### config.mk
export PLATFORM = asap7
export DESIGN_NAME = mem_copy_engine
export DESIGN_NICKNAME = d
export VERILOG_FILES = /design/src/rtl/mem_copy_engine.sv
export SDC_FILE = /design/constraint.sdc
export NUM_CORES = 1
export LEC_CHECK = 0
export BUFFER_PORTS_ARGS = -buffer_cell BUFx2_ASAP7_75t_R
export CELL_PAD_IN_SITES_DETAIL_PLACEMENT = 2
export CELL_PAD_IN_SITES_GLOBAL_PLACEMENT = 2
export CORE_MARGIN = 1
export CORE_UTILIZATION = 40
export CORNER = BC
export CTS_BUF_LIST = BUFx8_ASAP7_75t_R
export CTS_CLUSTER_DIAMETER = 40
export CTS_CLUSTER_SIZE = 24
export DETAILED_ROUTE_END_ITERATION = 12
export PLACE_DENSITY = 0.91
export SETUP_SLACK_MARGIN = 50.0
export SYNTH_ARGS = -nofsm -noshare
export SYNTH_HDL_FRONTEND = slang
export SYNTH_SLANG_ARGS = --single-unit
### constraint.sdc
# times in ps, capacitances in fF
create_clock -name clk -period 410 [get_ports clk]
set_clock_uncertainty 15 [all_clocks]
set_input_delay 61.5 -clock clk [delete_from_list [all_inputs] [get_ports clk]]
set_output_delay 61.5 -clock clk [all_outputs]
set_load 5 [all_outputs]
### src/rtl/mem_copy_engine.sv
// Word-by-word memory copy engine: alternates one read and one write per word,
// accumulating a modulo-2^DATA_W checksum of everything it reads.
module mem_copy_engine #(
  parameter int ADDR_W = 8,
  parameter int DATA_W = 8
) (
  input  logic              clk,
  input  logic              rst_n,
  input  logic              start,
  input  logic [ADDR_W-1:0] src_addr,
  input  logic [ADDR_W-1:0] dst_addr,
  input  logic [5:0]        length,
  output logic [ADDR_W-1:0] mem_address,
  output logic [DATA_W-1:0] mem_write_data,
  output logic              mem_write,
  output logic              mem_read,
  input  logic [DATA_W-1:0] mem_read_data,
  output logic              busy,
  output logic              done,
  output logic [DATA_W-1:0] checksum
);

  typedef enum logic [1:0] {IDLE, RD, WR, DONE} state_t;

  state_t            state;
  logic [ADDR_W-1:0] src_r;
  logic [ADDR_W-1:0] dst_r;
  logic [5:0]        len_r;
  logic [5:0]        idx;
  logic [5:0]        idx_nxt;
  logic [DATA_W-1:0] data_r;

  assign idx_nxt = idx + 6'd1;

  // The data register only reaches the bus during WR; elsewhere the bus is quiet.
  assign mem_write_data = (state == WR) ? data_r : '0;

  always_ff @(posedge clk or negedge rst_n) begin
    if (!rst_n) begin
      state       <= IDLE;
      src_r       <= '0;
      dst_r       <= '0;
      len_r       <= '0;
      idx         <= '0;
      data_r      <= '0;
      checksum    <= '0;
      busy        <= 1'b0;
      done        <= 1'b0;
      mem_read    <= 1'b0;
      mem_write   <= 1'b0;
      mem_address <= '0;
    end else begin
      case (state)
        IDLE: begin
          done <= 1'b0;
          if (start) begin
            checksum <= '0;
            idx      <= '0;
            if (length != 6'd0) begin
              src_r       <= src_addr;
              dst_r       <= dst_addr;
              len_r       <= length;
              state       <= RD;
              busy        <= 1'b1;
              mem_read    <= 1'b1;
              mem_address <= src_addr;
            end else begin
              state <= DONE;
              done  <= 1'b1;
            end
          end
        end
        RD: begin
          data_r      <= mem_read_data;
          checksum    <= checksum + mem_read_data;
          mem_read    <= 1'b0;
          mem_write   <= 1'b1;
          mem_address <= dst_r + ADDR_W'(idx);
          state       <= WR;
        end
        WR: begin
          mem_write <= 1'b0;
          if (idx_nxt == len_r) begin
            state       <= DONE;
            busy        <= 1'b0;
            done        <= 1'b1;
            mem_address <= '0;
          end else begin
            // Outputs are registered, so the next read address is formed from idx+1 here.
            idx         <= idx_nxt;
            state       <= RD;
            mem_read    <= 1'b1;
            mem_address <= src_r + ADDR_W'(idx_nxt);
          end
        end
        DONE: begin
          done  <= 1'b0;
          state <= IDLE;
        end
        default: state <= IDLE;
      endcase
    end
  end

endmodule
### asap7_excerpts/config.mk
# Some lines of asap7/config.mk
# The design's config.mk overrides what is set with ?=.
export DONT_USE_CELLS          = *x1p*_ASAP7* *xp*_ASAP7*
export DONT_USE_CELLS          += SDF* ICG*
export MIN_ROUTING_LAYER       ?= M2
export MIN_CLK_ROUTING_LAYER   ?= M4
export MAX_ROUTING_LAYER       ?= M7
### asap7_excerpts/tech.lef
# Some lines of asap7/lef/asap7_tech_1x_201209.lef
LAYER M2
  TYPE ROUTING ;
  DIRECTION HORIZONTAL ;
  WIDTH 0.018 ;
  PITCH 0.045 0.036 ;
END M2
LAYER M3
  TYPE ROUTING ;
  DIRECTION VERTICAL ;
  PITCH 0.036 ;
  WIDTH 0.018 ;
END M3
LAYER M4
  TYPE ROUTING ;
  DIRECTION HORIZONTAL ;
  PITCH 0.048 ;
  WIDTH 0.024 ;
END M4
LAYER M5
  TYPE ROUTING ;
  DIRECTION VERTICAL ;
  PITCH 0.048 ;
  WIDTH 0.024 ;
END M5
LAYER M6
  TYPE ROUTING ;
  DIRECTION HORIZONTAL ;
  PITCH 0.064 ;
  WIDTH 0.032 ;
END M6
LAYER M7
  TYPE ROUTING ;
  DIRECTION VERTICAL ;
  PITCH 0.064 ;
  WIDTH 0.032 ;
  TYPE ROUTING ;
  DIRECTION VERTICAL ;
END M7
# Some lines of asap7/lef/asap7sc7p5t_28_R_1x_220121a.lef
SITE asap7sc7p5t
  CLASS CORE ;
  SIZE 0.054 BY 0.270 ;
END asap7sc7p5t
### asap7_excerpts/setRC.tcl
# Some lines of asap7/setRC.tcl
# Resistance in kohm and capacitance in fF, per um of wire. Final timing uses extracted values instead.
set_layer_rc -layer M2 -resistance 4.62311E-02 -capacitance 1.84542E-01
set_layer_rc -layer M3 -resistance 3.63251E-02 -capacitance 1.53955E-01
set_layer_rc -layer M4 -resistance 2.03083E-02 -capacitance 1.89434E-01
set_layer_rc -layer M5 -resistance 1.93005E-02 -capacitance 1.71593E-01
set_layer_rc -layer M6 -resistance 1.18619E-02 -capacitance 1.76146E-01
set_layer_rc -layer M7 -resistance 1.25311E-02 -capacitance 1.47030E-01
set_wire_rc -signal -resistance 3.23151E-02 -capacitance 1.73323E-01
set_wire_rc -clock -resistance 5.13971E-02 -capacitance 1.44549E-01
### asap7_excerpts/cells.lib
/* An excerpt, not the whole library; the values are those that the flow read. Cells: for some kinds
   of gate, the type with the most instances after synthesis (run 1). It also covers part of the
   worst setup path after synthesis (run 1). Some of that path's arcs have their delay table, in
   full. Units and nominal conditions, the same in each file, are given once. Other cells,
   attributes and tables are omitted. */
/* asap7/lib/NLDM/asap7sc7p5t_AO_RVT_FF_nldm_211120.lib.gz */
library (asap7sc7p5t_AO_RVT_FF_nldm_211120) {
  delay_model : table_lookup;
  capacitive_load_unit (1,ff);
  leakage_power_unit : "1pW";
  time_unit : "1ps";
  voltage_unit : "1V";
  input_threshold_pct_fall : 50;
  input_threshold_pct_rise : 50;
  nom_temperature : 0;
  nom_voltage : 0.77;
  output_threshold_pct_fall : 50;
  output_threshold_pct_rise : 50;
  slew_lower_threshold_pct_fall : 10;
  slew_lower_threshold_pct_rise : 10;
  slew_upper_threshold_pct_fall : 90;
  slew_upper_threshold_pct_rise : 90;
  operating_conditions (PVT_0P77V_0C) {
    process : 1;
    temperature : 0;
    voltage : 0.77;
  }
  cell (AO21x1_ASAP7_75t_R) {
    area : 0.08748;
    leakage_power () {
      value : 82.0151;
    }
    pin (Y) {
      direction : output;
      function : "(A1 * A2) + (B)";
      max_capacitance : 46.08;
    }
    pin (A1) {
      direction : input;
      capacitance : 0.620008;
    }
    pin (A2) {
      direction : input;
      capacitance : 0.634173;
    }
    pin (B) {
      direction : input;
      capacitance : 0.634463;
    }
  }
}
/* asap7/lib/NLDM/asap7sc7p5t_INVBUF_RVT_FF_nldm_220122.lib.gz */
library (asap7sc7p5t_INVBUF_RVT_FF_nldm_211120) {
  lu_table_template (delay_template_7x7_x1) {
    variable_1 : input_net_transition;
    variable_2 : total_output_net_capacitance;
  }
  cell (BUFx2_ASAP7_75t_R) {
    area : 0.0729;
    pin (Y) {
      direction : output;
      function : "A";
      max_capacitance : 92.16;
      timing () {
        related_pin : "A";
        timing_sense : positive_unate;
        timing_type : combinational;
        cell_fall (delay_template_7x7_x1) {
          index_1 ("5, 10, 20, 40, 80, 160, 320");
          index_2 ("1.44, 2.88, 5.76, 11.52, 23.04, 46.08, 92.16");
          values ( \
            "13.3951, 15.6055, 19.421, 26.363, 39.8217, 66.6058, 120.096", \
            "15.033, 17.2451, 21.0313, 27.9712, 41.4448, 68.2199, 121.71", \
            "18.1586, 20.3794, 24.1683, 31.066, 44.5322, 71.325, 124.821", \
            "22.9131, 25.2633, 29.1814, 36.1697, 49.6531, 76.4239, 129.922", \
            "29.5341, 32.0679, 36.0939, 43.2757, 56.7233, 83.4518, 136.725", \
            "38.7051, 41.5085, 45.8997, 53.2235, 66.7106, 93.3994, 146.873", \
            "51.8613, 55.0698, 59.9474, 67.7138, 81.4166, 108.192, 161.789" \
          );
        }
      }
    }
    pin (A) {
      direction : input;
      capacitance : 0.577042;
    }
  }
  cell (INVx1_ASAP7_75t_R) {
    area : 0.04374;
    leakage_power () {
      value : 32.6162;
    }
    pin (Y) {
      direction : output;
      function : "!A";
      max_capacitance : 46.08;
    }
    pin (A) {
      direction : input;
      capacitance : 0.683716;
    }
  }
}
/* asap7/lib/NLDM/asap7sc7p5t_SIMPLE_RVT_FF_nldm_211120.lib.gz */
library (asap7sc7p5t_SIMPLE_RVT_FF_nldm_250407) {
  lu_table_template (delay_template_7x7) {
    variable_1 : input_net_transition;
    variable_2 : total_output_net_capacitance;
  }
  cell (NOR2x1_ASAP7_75t_R) {
    area : 0.08748;
    cell_leakage_power : 45.8729;
    leakage_power () {
      value : 45.8729;
    }
    pin (Y) {
      direction : output;
      function : "(!A * !B)";
      max_capacitance : 46.08;
    }
    pin (A) {
      direction : input;
      capacitance : 1.08944;
    }
    pin (B) {
      direction : input;
      capacitance : 1.10419;
    }
  }
  cell (OR2x2_ASAP7_75t_R) {
    area : 0.08748;
    pin (Y) {
      direction : output;
      function : "(A) + (B)";
      max_capacitance : 92.16;
      timing () {
        related_pin : "A";
        timing_sense : positive_unate;
        timing_type : combinational;
        cell_fall (delay_template_7x7) {
          index_1 ("5, 10, 20, 40, 80, 160, 320");
          index_2 ("1.44, 2.88, 5.76, 11.52, 23.04, 46.08, 92.16");
          values ( \
            "16.6202, 19.0773, 23.1727, 30.3887, 44.0183, 70.8838, 124.417", \
            "17.8061, 20.2612, 24.362, 31.584, 45.2245, 72.0898, 125.627", \
            "20.041, 22.4971, 26.5933, 33.8285, 47.4623, 74.31, 127.844", \
            "23.4809, 26.0188, 30.2268, 37.5396, 51.2088, 78.0433, 131.603", \
            "28.4383, 31.1127, 35.4661, 42.9243, 56.6673, 83.543, 137.121", \
            "35.5634, 38.444, 43.0284, 50.6756, 64.5327, 91.4871, 145.055", \
            "45.8059, 49.0244, 54.0396, 62.037, 76.1454, 103.123, 156.634" \
          );
        }
      }
    }
    pin (A) {
      direction : input;
      capacitance : 0.574119;
    }
    pin (B) {
      direction : input;
      capacitance : 0.572042;
    }
  }
}
/* asap7/lib/NLDM/asap7sc7p5t_SEQ_RVT_FF_nldm_220123.lib */
library (asap7sc7p5t_SEQ_RVT_FF_nldm_220123) {
  cell (DFFASRHQNx1_ASAP7_75t_R) {
    area : 0.37908;
    leakage_power () {
      value : 190.671;
    }
    pin (QN) {
      direction : output;
      function : "IQN";
      max_capacitance : 46.08;
    }
    pin (CLK) {
      direction : input;
      capacitance : 0.503152;
    }
    pin (D) {
      direction : input;
      capacitance : 0.623429;
    }
    pin (RESETN) {
      direction : input;
      capacitance : 0.802909;
    }
    pin (SETN) {
      direction : input;
      capacitance : 1.16446;
    }
    ff (IQN,IQNN) {
      clear : "!SETN";
      clocked_on : "CLK";
      next_state : "!D";
      preset : "!RESETN";
    }
  }
}
# == After elaboration in Yosys (flattened, before gate mapping) ==
# Cells that the tools add are included.
# word_totals
register_bits,58
in_bits,33
output_inout_bits,28
# classes
addsub,4
eq_ne,8
n_mux,25
reduce_logical,14
# op_table
operator,count
two-way mux 8 bit,5
one-hot mux 8 bit (3 select lines),1
adder 8 x 6 -> 8 bit,2
one-hot mux 8 bit (2 select lines),1
two-way mux 6 bit,2
one-hot mux 6 bit (2 select lines),1
AND reduction 3 bit,3
adder 8 bit,1
one-hot mux 2 bit (4 select lines),1
AND reduction 4 bit,2
two-way mux 1 bit,7
"adder 6 x 1 -> 6 bit, second input constant",1
== test 6 bit,1
two-way mux 2 bit,3
"!= test 2 bit, second input constant",3
one-hot mux 1 bit (3 select lines),2
nonzero test 2 bit,3
nonzero test 3 bit,2
nonzero test 6 bit,1
"== test 2 bit, second input constant",2
one-hot mux 1 bit (2 select lines),2
AND reduction 2 bit,2
"== test 2 x 1 -> 1 bit, second input constant",1
zero test 2 bit,1
"!= test 2 x 1 -> 1 bit, second input constant",1

# == Longest topological paths before layout ==
# Gate-level depths: netlist (run 1).
# depth
ltp_word,4
mapped_depth,15
mapped_depth_nobuf,14

# == Worst setup path after synthesis (run 1) ==
# Ideal clock, no wire load.
# synth_path
path_type,reg-to-reg
startpoint,reg idx[0]
endpoint,reg mem_address[7]
setup_time_ps,14.9
arrival_time_ps,317.6
setup_slack_ps,62.5
path_stages_with_launch,16
n_path_buf,2
synth_period_minus_slack_ps,347.5
path_cell_list,DFFASRHQNx1 -> BUFx3 -> BUFx2 -> OR2x2 -> MAJx2 -> MAJx2 -> MAJx2 -> MAJx2 -> FAx1 -> INVx1 -> OAI21x1 -> AND3x1 -> OA31x2 -> NOR3x1 -> OAI21x1 -> AND4x2
# synth_between
elab_chain_len,4
elab_cells_between_ends,6
classes_between,3 x add/sub; 1 x eq/ne; 2 x mux
# synth_lines
element,line_no,rtl
from (decl),29,logic [5:0] idx;
from (signal assigned),90,idx <= idx_nxt;
adder 6 x 1 -> 6 bit,33,assign idx_nxt = idx + 6'd1;
adder 8 x 6 -> 8 bit or == test 6 bit (tied branches),"93, 83",
two-way mux 8 bit,83,if (idx_nxt == len_r) begin
one-hot mux 8 bit (3 select lines) (*),53,case (state)
to (signal assigned),66,mem_address <= src_addr;
to (signal assigned),78,mem_address <= dst_r + ADDR_W'(idx);
to (signal assigned),93,mem_address <= src_r + ADDR_W'(idx_nxt);
to (decl),13,"output logic [ADDR_W-1:0] mem_address,"
# Mark *: on every way between the ends. The rest lies on a longest branch, timed or not.
# A chain may end at the register's enable or synchronous reset.

# == Worst setup path in the final report (run 1) ==
# layout_path
startpoint,reg dst_r[0]
endpoint,reg mem_address[7]
# layout_between
elab_chain_len,2
# layout_lines
element,line_no,rtl
from (decl),27,logic [ADDR_W-1:0] dst_r;
from (signal assigned),61,dst_r <= dst_addr;
adder 8 x 6 -> 8 bit,78,
one-hot mux 8 bit (3 select lines),53,
# No other way between the ends.

# == Cells and area after synthesis (run 1), for the excerpt's cell types ==
# synth_cells_by_type
cell,count,area_um2
DFFASRHQNx1,58,21.987
INVx1,40,1.750
AO21x1,38,3.324
NOR2x1,38,3.324
BUFx2,14,1.021
OR2x2,2,0.175
types not in the excerpt (33),159,20.135
all cells,349,51.715

# == Slew, load and delay along the worst setup path after synthesis (run 1) ==
# Ideal clock, no wire load.
# synth_path_start
path_type,reg-to-reg
launch_clk_at_ps,0.0
# synth_path_arcs
cell,pins,edges,input_transition_ps,fanout,output_load_fF,cell_delay_ps
DFFASRHQNx1,CLK->QN,rise->fall,0.0,1,0.69,34.8
BUFx3,A->Y,fall->fall,14.2,7,5.47,19.1
BUFx2,A->Y,fall->fall,12.4,10,7.43,23.8
OR2x2,A->Y,fall->fall,21.3,2,2.73,22.5
MAJx2,C->Y,fall->fall,11.5,1,1.08,20.6
MAJx2,C->Y,fall->fall,8.2,2,2.73,22.6
MAJx2,C->Y,fall->fall,12.4,1,1.08,20.8
MAJx2,C->Y,fall->fall,8.2,1,1.65,20.7
FAx1,CI->CON,fall->rise,9.6,2,1.33,18.1
INVx1,A->Y,rise->fall,35.1,3,2.37,15.8
OAI21x1,A2->Y,fall->rise,19.5,1,0.65,10.3
AND3x1,C->Y,rise->rise,14.8,1,1.16,20.0
OA31x2,A3->Y,rise->rise,12.0,3,2.44,22.1
NOR3x1,C->Y,rise->fall,13.1,1,1.38,13.6
OAI21x1,B->Y,fall->rise,22.6,1,0.61,7.5
AND4x2,B->Y,rise->rise,15.5,1,0.62,25.3
# synth_path_end
arrival_time_ps,317.6
required_time_ps,380.1
setup_slack_ps,62.5

==> results of run 1 <==
==> layout make-up <==
class	count	area share (%)
multi-input combinational	232	42.8
sequential	58	35.5
timing repair buffer	66	7.90
tie	58	4.09
tap	82	3.86
inverter	41	2.92
clock buffer	9	2.54
clock inverter	6	0.423
==> layout by cell type (no fill, tap or decap), types with 4 or more instances in the layout <==
| cell | count |
|---|---|
| XOR2x2 | 6 |
| OA211x2 | 4 |
| XNOR2x2 | 18 |
| MAJx2 | 9 |
| OR3x1 | 13 |
| OA222x2 | 5 |
| DFFASRHQNx1 | 58 |
| OA31x2 | 4 |
| OAI22x1 | 4 |
| BUFx8 | 9 |
| NAND2x1 | 12 |
| BUFx3 | 6 |
| TIEHIx1 | 58 |
| OAI21x1 | 11 |
| BUFx2 | 60 |
| AND2x2 | 7 |
| INVx1 | 46 |
| OA21x2 | 10 |
| NOR2x1 | 38 |
| FAx1 | 8 |
| AOI21x1 | 11 |
| AO21x1 | 38 |
| AND3x1 | 10 |
==> worst paths after layout <==
| path | endpoint | startpoint | slack, ps |
|---|---|---|---|
| setup / recovery | mem_address[7]$_DFFE_PN0P_ | dst_r[0]$_DFFE_PN0P_ | 74 |
| min in group asynchronous | mem_write$_DFFE_PN0P_ | rst_n | 49 |
| hold / removal | dst_r[0]$_DFFE_PN0P_ | dst_addr[0] | 18 |
| hold reg to reg | checksum[6]$_DFFE_PN0P_ | checksum[6]$_DFFE_PN0P_ | 24 |
| max in group asynchronous | src_r[2]$_DFFE_PN0P_ | rst_n | 297 |
| setup reg to reg | mem_address[7]$_DFFE_PN0P_ | dst_r[0]$_DFFE_PN0P_ | 74 |
==> power by group through the flow <==
| stage | logic (W) | clock network (W) | registers [W] |
|---|---|---|---|
| 6_report | 0.000815 | 0.000180 | 0.000452 |
| 3_5_place_dp | 0.000813 | 0 | 0.000456 |
| 3_3_place_gp | 0.000800 | 0 | 0.000452 |
| 4_1_cts | 0.000818 | 0.000183 | 0.000453 |
| 2_1_floorplan | 0.000704 | 0 | 0.000437 |
| 5_1_grt | 0.000850 | 0.000191 | 0.000461 |
==> sequential cells by signal, indices dropped and copies added (netlist names), 2 cells and up <==
| register | flops |
|---|---|
| data_r | 8 |
| mem_address | 8 |
| src_r | 8 |
| state | 2 |
| idx | 6 |
| dst_r | 8 |
| checksum | 8 |
| len_r | 6 |
==> metrics by stage <==
step	setup WS [ps]	instance area, um^2	util (%)
2_1_floorplan	62.5	54.2	-
3_3_place_gp	83.9	60.2	47.9
3_5_place_dp	78.5	60.2	47.9
4_1_cts	75.7	62.0	49.4
5_1_grt	64.0	62.0	49.4
6_report	73.8	62.0	49.4
==> per-layer routing <==
metal	vias up	GRT usage [%]	share of wire, %
M7	-	0	0
M5	0	3.61	4.0
M2	2152	19.1	40
M4	44	1.96	6.2
M1	1345	-	-
M6	0	0	0
M3	176	17.2	50
==> kinds of logic (layout without fill, tap and decap cells) <==
family | count (synthesis) | after routing | share of synthesized area, %
adder cells (fa/ha/maj) | 17 | 17 | 5.44
AO/OA/AOI/OAI | 98 | 98 | 22.0
other | 1 | 58 | 0.0846
flip-flops | 58 | 58 | 42.5
AND/OR/NAND/NOR | 93 | 93 | 16.4
XOR/XNOR | 24 | 24 | 7.44
buffers and inverters | 58 | 122 | 6.09
==> summary.txt, run 1 <==
Setup path
  • Critical path type: flop to flop
  • Setup crit end kind: flop
  • Crit-path cells: OR2x2 > MAJx2 > MAJx2 > MAJx2 > MAJx2 > FAx1 > INVx1 > OAI21x1 > AND3x1 > OA31x2 > NOR3x1 > OAI21x1 > AND4x2
  • Crit Path Max Fanout: 3
  • CP required: 420 ps
  • Slowest cell on the critical path: DFFASRHQNx1
  • Crit path launch type: flop
  • CP top delay family: adder cells
  • R2R depth: 13
  • Instance count on the critical path: 13
  • CP dominant cell by count: MAJx2
  • Largest stage delay, worst path: 50 ps
  • CP arrival: 346 ps
  • Crit path buf inv count: 1

Synth
  • Sequential area share after synthesis: 42.5%
  • Syn Area/Cell: 0.148 um^2
  • Post-synth top area share: 42.5%
  • Largest cells by area after synthesis: DFFASRHQNx1 (43%), AO21x1 (6.4%), NOR2x1 (6.4%), XNOR2x2 (5.6%), INVx1 (3.4%)
  • Main synth FF type: DFFASRHQNx1
  • Synthesized netlist cell count: 349
  • Top cells by count, synth: DFFASRHQNx1 (58), INVx1 (40), AO21x1 (38), NOR2x1 (38), XNOR2x2 (18)
  • Synth warnings: 1
  • Synth Register Bits: 58
  • Unique masters post-synth: 39
  • Post-Syn Area: 51.7 um^2
  • Area leader, netlist: DFFASRHQNx1
  • Most frequent cell after synthesis: DFFASRHQNx1
  • Ys async rst share: 100%

Worst hold path
  • Worst hold path depth: 2
  • Hold Crit Class: input pin to flop

Floorplanning
  • Die H: 13.4 um
  • Die footprint: 179 um^2
  • IO Count: 61
  • Core Box Area: 126 um^2
  • Num rows: 41
  • Initial core utilization: 41.2%
  • Die width: 13.4 um

Layout
  • Area growth from synthesis to layout: 19.9%
  • Fill cells: 806
  • Share of layout cells above drive strength 1: 31.3%
  • N_diodes: 0
  • Post-Layout Cell Count: 552
  • Layout Nets: 507
  • Multi-input gate area: 26.5 um^2
  • FF/Latch Area: 22.0 um^2

GRT
  • Total congestion overflow: 0
  • Largest net degree at the start of global routing: 59
  • Total Routing Usage GR: 8.53%
  • Vias in the first global route: 3,761
  • First-pass GRT wire length: 1910 um

Route
  • Post-route DRC: 0
  • Post-route ant nets: 0
  • M4 WL post-DR: 74 um
  • Post-DR wirelength/cell: 2.15 um
  • Via count: 3,717
  • M3 wire len: 595 um
  • 1st-iter DRT viols: 88
  • Vias per std cell: 6.73
  • Drt first pass iters: 3
  • Total Routed Length: 1190 um
  • M2 Wirelength: 469 um

Clocking
  • Worst skew pair latency: 40 ps
  • Num CTS Buffers: 9
  • TritonCTS clock tree: done
  • # Post-CTS Setup Buffers: 0
  • Clock root cell: BUFx8
  • Hold buffer count at CTS: 0
  • H-tree levels: 3
  • CTS clk-pin slew, worst paths: 11 ps
  • CTS resizes: 0
  • Clk buf depth: 2
  • CTS sink cnt: 58

Placed design
  • Placer congestion estimate: 0.522
  • Post-DP HPWL: 863 um
  • DP Cell Count: 537
  • # port buffers: 60

Power and ir drop
  • Int Power: 0.000842 W
  • Gate power share: 56.3%
  • Switching share of power: 41.8%
  • Clock share of power: 12.5%
  • Reg power frac: 31.3%
  • Switching pwr: 0.000605 W
  • Pwr Density: 23,300 nW/um^2
  • Total power: 0.00145 W
  • LEAKAGE: 29.8 nW
  • Max IR drop VDD: 4.92 mV

STA
  • Worst rel slew slack: 38.9%
  • RSZ-0062 raised after global routing: no
  • Fin. max-slew vios: 0
  • Period utilization: 82.0%
  • Slew @ Worst Pin: 196 ps
  • Min cycle time layout: 336 ps
  • Final Hold Vio Count: 0
  • Final Setup Violations: 0
  • TNS Setup: 0 ps
  • Fmax: 2970 MHz
  • Hold_ws: 18.4 ps

Status
  • Outcome: finished, final reports clean

Job
  • Max_cap viols: 0
No activity file was read; power rests on OpenSTA's default activity.
==> run 2, diff against run 1 <==
==> constraint.sdc (replaced) <==
# times in ps, capacitances in fF
create_clock -name clk -period 315 [get_ports clk]
set_clock_uncertainty 15 [all_clocks]
set_input_delay 47.25 -clock clk [delete_from_list [all_inputs] [get_ports clk]]
set_output_delay 47.25 -clock clk [all_outputs]
set_load 5 [all_outputs]
==> summary.txt, run 2 (synthesized netlist as in run 1, its figures left out) <==
Power and ir drop
  • Reg power frac: 29.2% (was 31.3%)
  • LEAKAGE: 34.1 nW (was 29.8 nW)
  • Clock share of power: 12.8% (was 12.5%)
  • Total power: 0.00201 W (was 0.00145 W)
  • Int Power: 0.00117 W (was 0.000842 W)
  • Gate power share: 58.1% (was 56.3%)
  • Pwr Density: 30,700 nW/um^2 (was 23,300 nW/um^2)
  • Switching pwr: 0.000834 W (was 0.000605 W)
  • Switching share of power: 41.6% (was 41.8%)
  • Max IR drop VDD: 6.38 mV (was 4.92 mV)

Layout
  • Area growth from synthesis to layout: 26.3% (was 19.9%)
  • Fill cells: 828 (was 806)
  • Final instance area: 65.3 um^2 (was 62.0 um^2)
  • FF/Latch Area: 22.0 um^2 (unchanged)
  • N_diodes: 0 (unchanged)
  • Most frequent cells in the layout: BUFx2 (60), DFFASRHQNx1 (58), TIEHIx1 (58) (unchanged)
  • Commonest non-fill, non-tap cell in the layout: BUFx2 (unchanged)
  • Multi-input gate area: 26.6 um^2 (was 26.5 um^2)
  • Share of layout cells above drive strength 1: 37.1% (was 31.3%)
  • Post-Layout Cell Count: 584 (was 552)
  • Layout Nets: 538 (was 507)

Clocking
  • Clock root cell: BUFx8 (unchanged)
  • Hold buffer count at CTS: 0 (unchanged)
  • H-tree levels: 3 (unchanged)
  • Clk buf depth: 2 (unchanged)
  • CTS sink cnt: 58 (unchanged)
  • Worst skew pair latency: 40 ps (about the same)
  • TritonCTS clock tree: done (unchanged)
  • CTS clk-pin slew, worst paths: 12 ps (was 11 ps)
  • Num CTS Buffers: 9 (unchanged)

Route
  • Via count: 3,970 (was 3,717)
  • M4 WL post-DR: 101 um (was 74 um)
  • M2 Wirelength: 519 um (was 469 um)
  • Vias per std cell: 6.80 (was 6.73)
  • 1st-iter DRT viols: 60 (was 88)
  • Total Routed Length: 1400 um (was 1190 um)
  • M3 wire len: 731 um (was 595 um)
  • Drt first pass iters: 4 (was 3)
  • Post-route ant nets: 0 (unchanged)
  • Post-route DRC: 0 (unchanged)
  • Post-DR wirelength/cell: 2.40 um (was 2.15 um)

Setup path
  • Critical path type: flop to flop (unchanged)
  • CP arrival: 328 ps (was 346 ps)
  • Slowest cell on the critical path: DFFASRHQNx1 (unchanged)
  • Largest stage delay, worst path: 43 ps (was 50 ps)
  • Crit-path cells: OR2x2 > MAJx2 > MAJx2 > MAJx2 > MAJx2 > FAx1 > INVx1 > OAI21x1 > AND3x1 > OA31x2 > NOR3x1 > OAI21x1 > AND4x2 (unchanged)
  • Crit path launch type: flop (unchanged)
  • CP dominant cell by count: MAJx2 (unchanged)
  • Setup crit end kind: flop (unchanged)
  • CP required: 325 ps (was 420 ps)
  • Crit Path Max Fanout: 3 (unchanged)

GRT
  • Largest net degree at the start of global routing: 59 (unchanged)
  • Vias in the first global route: 3,985 (was 3,761)
  • First-pass GRT wire length: 2180 um (was 1910 um)
  • Total Routing Usage GR: 9.81% (was 8.53%)
  • Total congestion overflow: 0 (unchanged)

Floorplanning
  • Die footprint: 179 um^2 (unchanged)
  • Core Box Area: 126 um^2 (unchanged)
  • IO Count: 61 (unchanged)
  • Die width: 13.4 um (unchanged)
  • Initial core utilization: 41.2% (unchanged)
  • Die H: 13.4 um (unchanged)
  • Num rows: 41 (unchanged)

STA
  • Fmax: 3150 MHz (was 2970 MHz)
  • Min cycle time layout: 318 ps (was 336 ps)
  • Fin. max-slew vios: 0 (unchanged)
  • Period utilization: 101% (was 82.0%)
  • Slew @ Worst Pin: 199 ps (was 196 ps)
  • RSZ-0062 raised after global routing: yes (was no)
  • TNS Setup: -2.95 ps (was 0 ps)
  • Worst rel slew slack: 37.7% (was 38.9%)
  • Setup ws final: -2.95 ps (was 73.8 ps)
  • Final Setup Violations: 1 (was 0)
  • Final Hold Vio Count: 0 (unchanged)

Placed design
  • DP Cell Count: 545 (was 537)
  • Placed instance area: 60.9 um^2 (was 60.2 um^2)
  • Post-DP HPWL: 896 um (was 863 um)
  • # port buffers: 60 (unchanged)
  • Placer congestion estimate: 0.539 (was 0.522)

Status
  • Outcome: complete, but fails checks (was finished, final reports clean)
  • Failing checks: negative setup slack

Worst hold path
  • Hold Crit Class: input pin to flop (unchanged)

Job
  • Max_cap viols: 0 (unchanged)
-- run 2: worst paths after layout --
kind	startpoint	to	slack (ps)	cells past startpoint
setup reg to reg	idx[0]$_DFFE_PN0P_	mem_address[7]$_DFFE_PN0P_	-3	13
max in group asynchronous	rst_n	mem_address[3]$_DFFE_PN0P_	216	1
hold reg to reg	checksum[6]$_DFFE_PN0P_	checksum[6]$_DFFE_PN0P_	24	1
hold / removal	dst_addr[3]	dst_r[3]$_DFFE_PN0P_	5	2
setup / recovery	idx[0]$_DFFE_PN0P_	mem_address[7]$_DFFE_PN0P_	-3	13
min in group asynchronous	rst_n	mem_write$_DFFE_PN0P_	31	1
-- run 2: timing repair --
action,CTS,global route
setup endpoints to repair,11,23
resized for setup,4,4
pin swaps,11,9
setup buffers,18,5
-- run 2: through the flow --
stage	setup slack [ps]	hold WS [ps]	utilization, %
2_1_floorplan	-20.4	15.3	-
3_3_place_gp	5.42	23.5	48.5
3_5_place_dp	-2.84	23.6	48.5
4_1_cts	3.16	4.85	51.6
5_1_grt	-11.0	3.59	52.0
6_report	-2.95	4.68	52.0
-- run 2: final cells by class --
type,instances,share of cell area [%]
Timing Repair Buffer,97,12.1
Inverter,41,2.83
Tap cell,82,3.66
Multi-Input combinational cell,232,40.7
Tie cell,58,3.88
Sequential cell,58,33.7
Clock inverter,6,0.469
Clock buffer,10,2.68
-- run 2: critical path, delay by kind of cell, from the launching register on --
family	cells	cell delay, ps
flops	1	43
compound gates	3	44
simple gates	4	79
fa+ha+maj	5	103
buf+inv	1	19
-- run 2: metal layers --
metal / part of all wire, % / track usage [%] / vias to the layer above
M1: - / - / 1407
M2: 37 / 21.9 / 2298
M6: 0 / 0 / 0
M4: 7.2 / 1.69 / 44
M3: 52 / 21.1 / 221
M7: 0 / 0 / -
M5: 3.4 / 3.19 / 0
-- run 2: power by group through the flow --
stage          sequential, W  clock (W)  combinational (W)
6_report            0.000585   0.000256            0.00117
5_1_grt             0.000593   0.000269            0.00121
4_1_cts             0.000581   0.000258            0.00114
3_5_place_dp        0.000585          0            0.00109
3_3_place_gp        0.000579          0            0.00107
2_1_floorplan       0.000569          0           0.000919
